File: config.mk
export PLATFORM = asap7
export DESIGN_NAME = dist_search_ctrl
export DESIGN_NICKNAME = d
export VERILOG_FILES = /design/src/rtl/dist_search_ctrl.sv
export SDC_FILE = /design/constraint.sdc
export NUM_CORES = 1
export LEC_CHECK = 0
export BUFFER_PORTS_ARGS = -buffer_cell BUFx2_ASAP7_75t_R
export CORE_MARGIN = 1
export CORE_UTILIZATION = 30
export CORNER = BC
export CTS_CLUSTER_SIZE = 28
export DETAILED_ROUTE_END_ITERATION = 8
export PLACE_DENSITY_LB_ADDON = 0.05
export SYNTH_ARGS = -nofsm -noshare
export SYNTH_HDL_FRONTEND = slang
export SYNTH_SLANG_ARGS = --single-unit
File: constraint.sdc
# times in ps, capacitances in fF
create_clock -name clk -period 910 [get_ports clk]
set_clock_uncertainty 10 [all_clocks]
set_input_delay 182 -clock clk [delete_from_list [all_inputs] [get_ports clk]]
set_output_delay 182 -clock clk [all_outputs]
set_load 3 [all_outputs]
File: src/rtl/dist_search_ctrl.sv
// Candidate search sequencer around the matrix distance calculator: walks indices, tracks the minimum dist2.
// Optional runner-up tracking is enabled by defining DIST_RUNNER_UP_EN.
module dist_search_ctrl #(
  parameter int IDX_W   = 16,
  parameter int DIST_W  = 38,
  parameter int TIMEOUT = 15
) (
  input  logic              clk,
  input  logic              reset,
  input  logic              start,
  input  logic [IDX_W-1:0]  num_cand,
  input  logic [DIST_W-1:0] threshold,
  output logic [IDX_W-1:0]  cand_idx,
  output logic              calc_ready,
  input  logic              calc_finished,
  input  logic [DIST_W-1:0] calc_dist2,
  output logic [DIST_W-1:0] best_dist,
  output logic [IDX_W-1:0]  best_idx,
  output logic              busy,
  output logic              done,
  output logic              hit,
  output logic              error,
  output logic [DIST_W-1:0] second_dist,
  output logic [IDX_W-1:0]  second_idx
);

  localparam int CNT_W = (TIMEOUT > 2) ? $clog2(TIMEOUT) : 1;
  localparam logic [CNT_W-1:0] CNT_LAST = CNT_W'(TIMEOUT - 1);

  typedef enum logic [2:0] {
    IDLE,
    SETUP,
    ISSUE,
    WAIT,
    FINISH
  } state_t;

  state_t            state;
  logic [IDX_W-1:0]  last_idx;
  logic [DIST_W-1:0] thr_q;
  logic [CNT_W-1:0]  wait_cnt;
  logic              new_best;
  logic              last_cand;
  logic              thr_hit;

  always_comb begin
    new_best  = calc_dist2 < best_dist;
    thr_hit   = calc_dist2 <= thr_q;
    last_cand = cand_idx == last_idx;
  end

  always_ff @(posedge clk) begin
    if (!reset) begin
      state      <= IDLE;
      cand_idx   <= '0;
      calc_ready <= 1'b0;
      busy       <= 1'b0;
      done       <= 1'b0;
      hit        <= 1'b0;
      error      <= 1'b0;
      best_dist  <= '1;
      best_idx   <= '0;
      last_idx   <= '0;
      thr_q      <= '0;
      wait_cnt   <= '0;
    end else begin
      done       <= 1'b0;
      calc_ready <= 1'b0;
      unique case (state)
        IDLE: begin
          if (start) begin
            last_idx  <= num_cand - 1'b1;
            thr_q     <= threshold;
            hit       <= 1'b0;
            error     <= 1'b0;
            best_dist <= '1;
            best_idx  <= '0;
            cand_idx  <= '0;
            busy      <= 1'b1;
            state     <= (num_cand == '0) ? FINISH : SETUP;
          end
        end
        SETUP: begin
          calc_ready <= 1'b1;
          state      <= ISSUE;
        end
        ISSUE: begin
          wait_cnt <= '0;
          state    <= WAIT;
        end
        WAIT: begin
          if (calc_finished) begin
            if (new_best) begin
              best_dist <= calc_dist2;
              best_idx  <= cand_idx;
            end
            if (thr_hit || last_cand) begin
              hit   <= thr_hit;
              busy  <= 1'b0;
              done  <= 1'b1;
              state <= FINISH;
            end else begin
              cand_idx <= cand_idx + 1'b1;
              state    <= SETUP;
            end
          end else if (wait_cnt == CNT_LAST) begin
            error <= 1'b1;
            busy  <= 1'b0;
            done  <= 1'b1;
            state <= FINISH;
          end else begin
            wait_cnt <= wait_cnt + 1'b1;
          end
        end
        FINISH: begin
          // Arriving from IDLE (empty search) busy is still set: spend one extra cycle raising done here.
          if (busy) begin
            busy <= 1'b0;
            done <= 1'b1;
          end else begin
            state <= IDLE;
          end
        end
        default: state <= IDLE;
      endcase
    end
  end

`ifdef DIST_RUNNER_UP_EN
  always_ff @(posedge clk) begin
    if (!reset) begin
      second_dist <= '1;
      second_idx  <= '0;
    end else if (state == IDLE && start) begin
      second_dist <= '1;
      second_idx  <= '0;
    end else if (state == WAIT && calc_finished) begin
      if (new_best) begin
        second_dist <= best_dist;
        second_idx  <= best_idx;
      end else if (calc_dist2 < second_dist) begin
        second_dist <= calc_dist2;
        second_idx  <= cand_idx;
      end
    end
  end
`else
  assign second_dist = '1;
  assign second_idx  = '0;
`endif

endmodule

==> summary.txt, run 1 <==
Power and ir drop
  • Tot Pwr: 805 uW
  • Pwr Density: 5790 nW/um^2
  • Peak supply drop: between 1 and 1.5 mV
  • Pleak: between 0.09 and 0.1 uW

GRT
  • First-pass GRT wire length: between 4 and 5 mm
  • Pin count of the biggest net entering global routing: 84
  • Gr usage total: 0.0812
  • Vias in the first global route: 8,770
  • GRT overflow: 0

Timing
  • Slew margin rel.: 0.258
  • Fin Hold WS: roughly 27 ps
  • Final period util: 0.512
  • Worst-margin pin slew: about 240 ps
  • Final hold vios: 0
  • Setup TNS Final: 0 ps
  • Final setup fails: 0
  • RSZ-0062 raised after global routing: false
  • Fin. max-slew vios: 0
  • Max Fclk: roughly 2100 MHz
  • Min Clock Period, post-route: between 400 and 500 ps

Placed design
  • # port buffers: 170
  • Placed Instance Area: 132 um^2
  • Hpwl dp: approximately 2.4 mm
  • Dpl cells: ~1,200
  • GP Congestion: 0.540

Critical path
  • Start point of the critical path: calc_dist2[29]
  • Worst Path Required: approximately 950 ps
  • CP Cell Sequence: BUFx2 > XOR2x2 > AND5x1 > AND4x1 > AND5x1 > OA21x2 > OAI21x1 > NAND2x1 > BUFx3 > OR3x1 > OA21x2
  • CP max stage delay: 57 ps
  • Critical Path AT: roughly 510 ps
  • Worst Path Max Fanout: 31
  • CP startpoint kind: input port
  • Crit. End Element: flip-flop
  • Flop2flop setup slack: between 500 and 600 ps
  • R2R Path End: best_dist[4]
  • Worst Setup EP: best_dist[32]
  • R2R depth: 10
  • Slowest CP cell: NAND2x1
  • Worst setup path category: input port to flip-flop
  • R2r startpoint: best_dist[29]

Die
  • IO Count: 225
  • Die Span Y: approximately 22 um
  • Die ar.: 489 um^2
  • Chip Width: 22.1 um
  • # rows: 74
  • Starting density of the core: 0.303
  • Core area: 400 um^2

Synth
  • Syn Area/Cell: 0.123 um^2
  • Yosys top cell area share: 0.327
  • Synth Register Bits: around 140
  • Largest family of logic cells by synthesized area: simple AND/OR/NAND/NOR gates
  • Post-synth cell types: 36
  • Yosys warning count: 1
  • Post-Syn Instances: between 900 and 1,000
  • Compound-Gate Fraction of Synth Area: 0.228
  • Area contributors post-synth: DFFHQNx1 (33%), OR3x1 (9.1%), XOR2x2 (8.7%)
  • Sequential-to-total area share from yosys stat: 0.327
  • Post-synth top area cell: DFFHQNx1
  • Simple-gate share of the synthesized area: 0.235
  • Xor and xnor area share after synthesis: 0.0912
  • Synthesized area: 121 um^2
  • Most used DFF post-synth: DFFHQNx1
  • Ys async rst share: 0
  • Post-synthesis adder-cell area fraction: 0.0151

Clock network
  • Clock H-tree levels: 4
  • CTS resizes: 0
  • Clock sinks: 136
  • TritonCTS clock tree: done
  • Cts bufs inserted: 17
  • Clk slew on worst S/H paths: 12 ps
  • Buffer count from post-CTS setup fixing: 0
  • CTS root buf: BUFx4
  • Deepest clock path buffer count: 2
  • Clk Latency, worst-skew pair: 64 ps
  • # hold bufs at CTS: 0

Drt
  • Remaining antenna violation count: 0
  • Drt wl/cell: 2.60 um
  • Starting DRC count in detailed routing: 175
  • Drt pass-1 iters: 3
  • Vias per cell: between 7 and 8
  • Vias after detailed routing: 9,344
  • DRC: 0
  • Routed WL: 3.33 mm

Finish
  • Share of layout cells above drive strength 1: 0.408
  • Reg area: approximately 40 um^2
  • Filler Cell Count: 2,021
  • Design Area, Final: ~140 um^2
  • Syn-to-layout area delta: 14.6%
  • Fin nets: 1,213
  • Fin cells: 1,278
  • ANT cells: 0
  • Area of the multi-input gates: 69.1 um^2

Min path
  • Hold Path Origin: error
  • Hold path depth: 1
  • Tightest Hold Check Type: flip-flop to flip-flop

Job
  • Max_cap viols: 0

Status
  • Status: finished, final reports clean
-- cells in the final DEF, fill, tap and decap left out, types with 3 or more instances in the layout --
master	instances
OA21x2	54
AOI21x1	13
NAND2x1	74
AND4x1	18
TIEHIx1	38
DFFHQNx1	136
AO221x1	13
BUFx3	4
AOI211x1	5
AOI22x1	5
AO21x1	29
OA211x2	70
OAI21x1	13
AND3x1	23
AO32x1	9
INVx6	3
XOR2x2	66
MAJx2	14
AND5x1	11
NOR2x1	7
XNOR2x2	3
OR2x2	14
TIELOx1	16
BUFx2	170
AND2x2	24
BUFx24	4
OR4x1	10
OR3x2	3
BUFx10	16
INVx3	4
OR3x1	126
AO22x1	20
INVx1	98
BUFx12	3
-- logic make-up after synthesis --
group | Yosys count
compound gates | 238
xor+xnor | 69
fa+ha+maj | 14
buf+inv | 211
flops | 136
other cells | 2
simple gates | 315
-- per-layer routing --
metal	wire length (um)	global-route usage
M7	0	0
M6	0	0
M5	139	0.0238
M4	251	0.0296
M3	1540	0.157
M2	1390	0.187
-- final cells by class --
type	count	share of cell area
Sequential cell	136	0.285
Clock buffer	24	0.0418
Clock inverter	8	0.00535
Timing Repair Buffer	174	0.0917
Multi-Input combinational cell	636	0.497
Tie cell	54	0.0170
Tap cell	148	0.0310
Inverter	98	0.0308
-- registers in the layout, indices dropped and copies added, names as in the netlist --
register    cells
thr_q          38
best_idx       16
hit             1
done            1
busy            1
cand_idx       16
best_dist      38
last_idx       16
error           1
calc_ready      1
state           3
wait_cnt        4
-- worst max-delay path, delay by kind of cell --
| kind | cells | cell delay, ps |
|---|---|---|
| AO/OA/AOI/OAI | 3 | 41 |
| XOR/XNOR | 1 | 29 |
| buffers and inverters | 2 | 65 |
| AND/OR/NAND/NOR | 5 | 167 |
-- power by group --
group	leakage, uW	switching [uW]	internal [uW]	total (uW)
Clock	0.00629	106	190	296
Sequential	0.0207	26.0	267	293
Combinational	0.0657	107	108	215
Total	0.0926	239	566	805
-- synthesized netlist by cell type, drive strengths merged (11+ instances only) --
master and number:
DFFHQN 136, OR3 129, BUF 113, INV 98
NAND2 75, OA211 70, XOR2 66, OA21 54
AO21 29, AND2 24, AND3 23, AO22 20
AND4 18, MAJ 14, OR2 14, AO221 13
AOI21 13, OAI21 13, AND5 11, OR4 11
-- worst min path at each step --
stage | to | slack, ps
after floorplan | error | 25
after global placement | error | 27
after detailed placement | error | 27
after CTS | error | 27
after global routing | error | 29
final | error | 27
-- per-stage QoR --
step / setup WS, ps / util
4_1_cts: 450 / 0.347
2_1_floorplan: 461 / -
3_3_place_gp: 383 / 0.331
3_5_place_dp: 380 / 0.331
5_1_grt: 433 / 0.347
6_report: 444 / 0.347
Power figures use the tool's default switching activity.
==> inputs of run 2 (changes only) <==
==> constraint.sdc (replaced) <==
# times in ps, capacitances in fF
create_clock -name clk -period 395 [get_ports clk]
set_clock_uncertainty 10 [all_clocks]
set_input_delay 79 -clock clk [delete_from_list [all_inputs] [get_ports clk]]
set_output_delay 79 -clock clk [all_outputs]
set_load 3 [all_outputs]
==> run 2 against run 1 <==
Against the previous run: hold slack got worse by 2.4 ps; sequential power increased by 130%; non-clock buffer count up 7; sequential share of layout area about the same; critical endpoint is now best_dist[5].
==> summary.txt, run 2 (synthesis results as in run 1) <==
GRT
  • Gr usage total: 0.0811 (-0.000103)
  • First-pass GRT wire length: 4.88 mm (-0.45%)
  • GRT overflow: 0 (unchanged)
  • Pin count of the biggest net entering global routing: 57 (-32%)
  • Vias in the first global route: 8,781 (+0.13%)

Status
  • Status: finished, final reports clean

Finish
  • ANT cells: 0 (unchanged)
  • Fin nets: 1,220 (+0.58%)
  • Area of the multi-input gates: 69.1 um^2 (unchanged)
  • Reg area: 39.7 um^2 (unchanged)
  • Syn-to-layout area delta: 14.8%
  • Most frequent cells in the layout: BUFx2 (173), DFFHQNx1 (136), OR3x1 (126)
  • Commonest non-fill, non-tap cell in the layout: BUFx2
  • Filler Cell Count: 2,058 (+1.8%)
  • Share of layout cells above drive strength 1: 0.412 (+0.00364)
  • Largest regs: best_dist (38), thr_q (38)

Critical path
  • Worst Path Required: 439 ps (-512 ps)
  • Critical Path AT: 370 ps (-136 ps)
  • Worst setup path category: flip-flop to flip-flop
  • CP startpoint kind: flip-flop
  • Worst Path Max Fanout: 27 (-13%)
  • Crit. End Element: flip-flop

Power and ir drop
  • Clk pwr share: 0.347 (-0.021)
  • Cell Int Power: 1270 uW (+120%)
  • Combinational share of power: 0.277 (+0.009)
  • Pleak: 0.0929 uW (+0.34%)
  • Switching power: 527 uW (+120%)
  • Share of total power in sequential cells: 0.376 (+0.012)
  • Peak supply drop: 3.93 mV (+170%)
  • Sw Ratio: 0.293 (-0.00377)
  • Tot Pwr: 1800 uW (+120%)
  • Pwr Density: 12,900 nW/um^2 (+120%)

Timing
  • Worst-margin pin slew: 123 ps (-115 ps)
  • Final worst slack: 68.3 ps (-376 ps)
  • Final setup fails: 0 (unchanged)
  • Final period util: 0.827
  • Min Clock Period, post-route: 327 ps
  • RSZ-0062 raised after global routing: false
  • Fin. max-slew vios: 0 (unchanged)
  • Setup TNS Final: 0 ps (unchanged)
  • Final hold vios: 0 (unchanged)
  • Slew margin rel.: 0.617 (+0.359)
  • Max Fclk: 3060 MHz

Clock network
  • Clk Latency, worst-skew pair: 64 ps (about the same)
  • Cts bufs inserted: 17 (unchanged)
  • CTS root buf: BUFx4
  • Buffer count from post-CTS setup fixing: 0 (unchanged)
  • # hold bufs at CTS: 0 (unchanged)
  • Clk slew on worst S/H paths: 12 ps (about the same)
  • Clock H-tree levels: 4 (unchanged)
  • TritonCTS clock tree: done
  • Clock sinks: 136 (unchanged)
  • Deepest clock path buffer count: 2 (unchanged)
  • CTS resizes: 0 (unchanged)

Placed design
  • GP Congestion: 0.541 (+0.15%)
  • # port buffers: 170 (unchanged)
  • Hpwl dp: 2.48 mm (+3.9%)
  • Worst slack, placed: 25.7 ps (-355 ps)

Die
  • Core area: 400 um^2 (unchanged)
  • # rows: 74 (unchanged)
  • Die ar.: 489 um^2 (unchanged)
  • IO Count: 225 (unchanged)
  • Die Span Y: 22.1 um (unchanged)
  • Starting density of the core: 0.303 (unchanged)
  • Chip Width: 22.1 um (unchanged)

Drt
  • Drt pass-1 iters: 3 (unchanged)
  • Starting DRC count in detailed routing: 157 (-10%)
  • Routed wl M3: 1.55 mm (+0.71%)
  • Vias after detailed routing: 9,361 (+0.18%)
  • DRC: 0 (unchanged)
  • Routed WL: 3.34 mm (+0.45%)
  • Wire length on M4: 229 um (-8.8%)
  • Remaining antenna violation count: 0 (unchanged)
  • Vias per cell: 7.28 (-0.36%)
  • WL M2: 1.41 mm (+1.4%)
  • Drt wl/cell: 2.60 um (about the same)

Job
  • Max_cap viols: 0 (unchanged)

Min path
  • Tightest Hold Check Type: input port to flip-flop
[run 2: routing by layer]
metal	global-route usage	vias to the layer above	share of wire
M7	0	-	0
M6	0	0	0
M5	0.0250	0	0.044
M4	0.0297	143	0.069
M3	0.158	429	0.46
M2	0.183	5156	0.42
M1	-	3633	-
[run 2: final timing paths]
| kind | slack, ps | cells after the start | end | startpoint |
|---|---|---|---|---|
| worst max-delay path | 68 | 8 | best_dist[5] | state[2] |
| worst min-delay path | 25 | 2 | thr_q[34] | threshold[34] |
| worst min register to register | 27 | 1 | error | error |
| worst max register to register | 68 | 8 | best_dist[5] | state[2] |
[run 2: power by group through the flow]
stage          registers [uW]  logic, uW  clock network, uW
3_5_place_dp              692        497                  0
4_1_cts                   676        499                632
3_3_place_gp              693        499                  0
6_report                  676        497                623
2_1_floorplan             684        437                  0
5_1_grt                   679        523                650
[run 2: layout make-up]
cell class / count / share of cell area
Clock buffer: 30 / 0.0415
Inverter: 98 / 0.0308
Timing Repair Buffer: 181 / 0.0976
Clock inverter: 2 / 0.00105
Sequential cell: 136 / 0.285
Tap cell: 148 / 0.0310
Multi-Input combinational cell: 636 / 0.496
Tie cell: 54 / 0.0170
[run 2: worst max-delay path, cell delays in order, from the launching register on]
cell	delay, ps
DFFHQNx1	52
INVx1	16
OR3x1	46
OR3x1	32
AO221x1	25
AOI21x1	15
AND2x2	43
BUFx3	35
OA21x2	23
[run 2: per-stage QoR]
stage           util  hold slack (ps)  cell area, um^2  std cells
6_report       0.348             24.6              139       1285
5_1_grt        0.348             20.1              139       1285
4_1_cts        0.348             20.6              139       1285
3_5_place_dp   0.333             27.1              133       1253
3_3_place_gp   0.333             26.7              133       1253
2_1_floorplan      -             25.3              124       1037
==> inputs of run 3 (changes only) <==
--- a/config.mk
+++ b/config.mk
@@ -5,6 +5,7 @@
 export SDC_FILE = /design/constraint.sdc
 export NUM_CORES = 1
 export LEC_CHECK = 0
+export ABC_AREA = 1
 export BUFFER_PORTS_ARGS = -buffer_cell BUFx2_ASAP7_75t_R
 export CORE_MARGIN = 1
 export CORE_UTILIZATION = 30
==> constraint.sdc (replaced) <==
# times in ps, capacitances in fF
create_clock -name clk -period 320 [get_ports clk]
set_clock_uncertainty 10 [all_clocks]
set_input_delay 64 -clock clk [delete_from_list [all_inputs] [get_ports clk]]
set_output_delay 64 -clock clk [all_outputs]
set_load 3 [all_outputs]
==> run 3 against run 2 <==
Against the previous run: total power increased by 140%; maximum frequency increased by 13%; synthesized cell count increased by 24%; wire length increased by 20%; global-route usage increased by 0.42 points; largest power group is now combinational logic.
==> summary.txt, run 3 <==
Clock network
  • Cts bufs inserted: 17 (unchanged)
  • Clock sinks: 136 (unchanged)
  • Buffer count from post-CTS setup fixing: 0 (unchanged)
  • CTS root buf: BUFx8
  • Clk Latency, worst-skew pair: 63 ps (about the same)
  • TritonCTS clock tree: done
  • Clk slew on worst S/H paths: 10 ps (-2 ps)
  • # hold bufs at CTS: 0 (unchanged)
  • CTS resizes: 0 (unchanged)
  • Deepest clock path buffer count: 2 (unchanged)
  • Clock H-tree levels: 4 (unchanged)

Timing
  • Min Clock Period, post-route: 290 ps (-36.4 ps)
  • Slew margin rel.: 0.477 (-0.140)
  • Fin Hold WS: 6.96 ps (-17.7 ps)
  • RSZ-0062 raised after global routing: false
  • Final hold vios: 0 (unchanged)
  • Final period util: 0.907 (+0.0800)
  • Worst-margin pin slew: 167 ps (+44.8 ps)
  • Max Fclk: 3440 MHz (+13%)
  • Final setup fails: 0 (unchanged)
  • Fin. max-slew vios: 0 (unchanged)

Power and ir drop
  • Sw Ratio: 0.405 (+0.112)
  • Share of total power in sequential cells: 0.280 (-0.096)
  • Pleak: 0.110 uW (+18%)
  • Pwr Density: 25,400 nW/um^2 (+97%)
  • Switching power: 1750 uW (+230%)
  • Clk pwr share: 0.228 (-0.119)
  • Cell Int Power: 2560 uW (+100%)
  • Tot Pwr: 4310 uW (+140%)
  • Peak supply drop: 8.75 mV (+120%)
  • Combinational share of power: 0.492 (+0.215)

Critical path
  • Critical Path AT: 331 ps (-39 ps)
  • Crit. End Element: flip-flop
  • Worst setup path category: flip-flop to flip-flop
  • Worst Path Max Fanout: 10 (-63%)
  • CP startpoint kind: flip-flop
  • Worst Path Required: 361 ps (-78 ps)

Drt
  • Vias after detailed routing: 10,500 (+12%)
  • Routed WL: 4.01 mm (+20%)
  • Drt pass-1 iters: 4 (+1)
  • DRC: 0 (unchanged)
  • Routed wl M3: 1.80 mm (+16%)
  • WL M2: 1.79 mm (+27%)
  • Wire length on M4: 269 um (+17%)
  • Starting DRC count in detailed routing: 147 (-6.4%)
  • Vias per cell: 6.61 (-9.2%)
  • Drt wl/cell: 2.53 um (-2.6%)
  • Remaining antenna violation count: 0 (unchanged)

Finish
  • Largest regs: best_dist (38), thr_q (38)
  • Fin nets: 1,505 (+23%)
  • Most frequent cells in the layout: BUFx2 (170), INVx1 (168), NAND2x1 (152)
  • Syn-to-layout area delta: 17.2%
  • Filler Cell Count: 2,517 (+22%)
  • Share of layout cells above drive strength 1: 0.321 (-0.0902)
  • Commonest non-fill, non-tap cell in the layout: BUFx2
  • ANT cells: 0 (unchanged)

Synth
  • Synth cell count leaders: INVx1 (171), NAND2x1 (152), DFFHQNx1 (136), BUFx2 (101), NOR2x1 (93)
  • Post-synth top area cell: DFFHQNx1
  • Syn Area/Cell: 0.119 um^2 (-3.5%)
  • Yosys top cell area share: 0.274 (-0.0528)
  • Most used DFF post-synth: DFFHQNx1
  • Ys async rst share: 0 (unchanged)
  • Post-synth cell types: 37 (+2.8%)
  • Area contributors post-synth: DFFHQNx1 (27%), NAND2x1 (9.2%), NAND3x1 (8.0%)
  • Synthesized area: 145 um^2 (+19%)
  • Count leader, synth: INVx1
  • Post-Syn Instances: 1,217 (+24%)
  • Synth Register Bits: 136 (unchanged)
  • Sequential-to-total area share from yosys stat: 0.274 (-0.0528)
  • Yosys warning count: 1 (unchanged)

Job
  • Max_cap viols: 0 (unchanged)

Min path
  • Tightest Hold Check Type: input port to flip-flop

Placed design
  • Hpwl dp: 3.09 mm (+25%)
  • # port buffers: 170 (unchanged)
  • GP Congestion: 0.543 (+0.33%)

Die
  • Chip Width: 24.0 um (+8.4%)
  • Die ar.: 574 um^2 (+17%)
  • # rows: 81 (+9.5%)
  • Starting density of the core: 0.302 (-0.00128)
  • Die Span Y: 24.0 um (+8.4%)
  • Core area: 479 um^2 (+20%)
  • IO Count: 225 (unchanged)

GRT
  • First-pass GRT wire length: 5.87 mm (+20%)
  • Gr usage total: 0.0853 (+0.00416)
  • Vias in the first global route: 9,831 (+12%)
  • Pin count of the biggest net entering global routing: 64 (+12%)
  • GRT overflow: 0 (unchanged)

Status
  • Status: finished, final reports clean
[run 3: path summary, 6_finish.rpt]
check	start	endpoint	slack [ps]	depth (start not counted)
min reg2reg	cand_idx[10]	cand_idx[10]	26	1
min	threshold[21]	thr_q[21]	7	2
max reg2reg	thr_q[37]	cand_idx[6]	30	13
max	thr_q[37]	cand_idx[6]	30	13
[run 3: per-stage QoR]
stage | instance area (um^2) | std cells | TNS (ps) | setup WS (ps) | utilization
after floorplan | 147 | 1269 | 0 | 14.8 | -
final | 170 | 1584 | 0 | 29.7 | 0.354
after global routing | 170 | 1584 | 0 | 16.5 | 0.354
after detailed placement | 162 | 1552 | -7.39 | -2.42 | 0.338
after CTS | 170 | 1584 | 0 | 28.8 | 0.354
after global placement | 162 | 1552 | -5.13 | -1.78 | 0.338
[run 3: power by group through the flow]
stage / clock network (uW) / logic [uW] / registers, uW
2_1_floorplan: 0 / 1730 / 1200
3_3_place_gp: 0 / 2140 / 1230
3_5_place_dp: 0 / 2140 / 1230
4_1_cts: 1000 / 2140 / 1210
5_1_grt: 1030 / 2230 / 1220
6_report: 983 / 2120 / 1210
[run 3: final cells by class]
| type | instances | area (um^2) | area share |
|---|---|---|---|
| clock buffer | 25 | 7.14 | 0.0421 |
| clock inverter | 7 | 0.569 | 0.00335 |
| inverter | 178 | 7.98 | 0.0470 |
| multi-input combinational | 788 | 88.3 | 0.521 |
| sequential | 136 | 39.7 | 0.234 |
| tap | 162 | 4.72 | 0.0279 |
| tie | 54 | 2.36 | 0.0139 |
| timing repair buffer | 234 | 18.8 | 0.111 |
[run 3: logic make-up (layout without fill, tap and decap cells)]
logic type,after synthesis,count (layout),share of synthesized area
fa+ha+maj,17,17,0.0154
buf+inv,291,444,0.115
compound gates,260,260,0.204
simple gates,440,440,0.312
flops,136,136,0.274
xor+xnor,71,71,0.0790
other cells,2,54,0.000605
[run 3: layer usage]
layer,track usage,up-vias,share of wire
M7,0,-,0
M6,0,0,0
M5,0.0270,0,0.036
M4,0.0350,154,0.067
M3,0.156,423,0.45
M2,0.202,5699,0.45
M1,-,4201,-
[run 3: worst max-delay path, stage by stage (launching register included)]
cell      delay (ps)
DFFHQNx1          49
XOR2x2            30
NAND2x1           10
NOR2x1            13
NAND3x1           13
NOR2x1            20
AND3x1            24
AOI21x1           10
NAND2x1           13
NAND2x1           12
NAND2x2           22
BUFx3             25
OAI21x1           10
AOI21x1           12
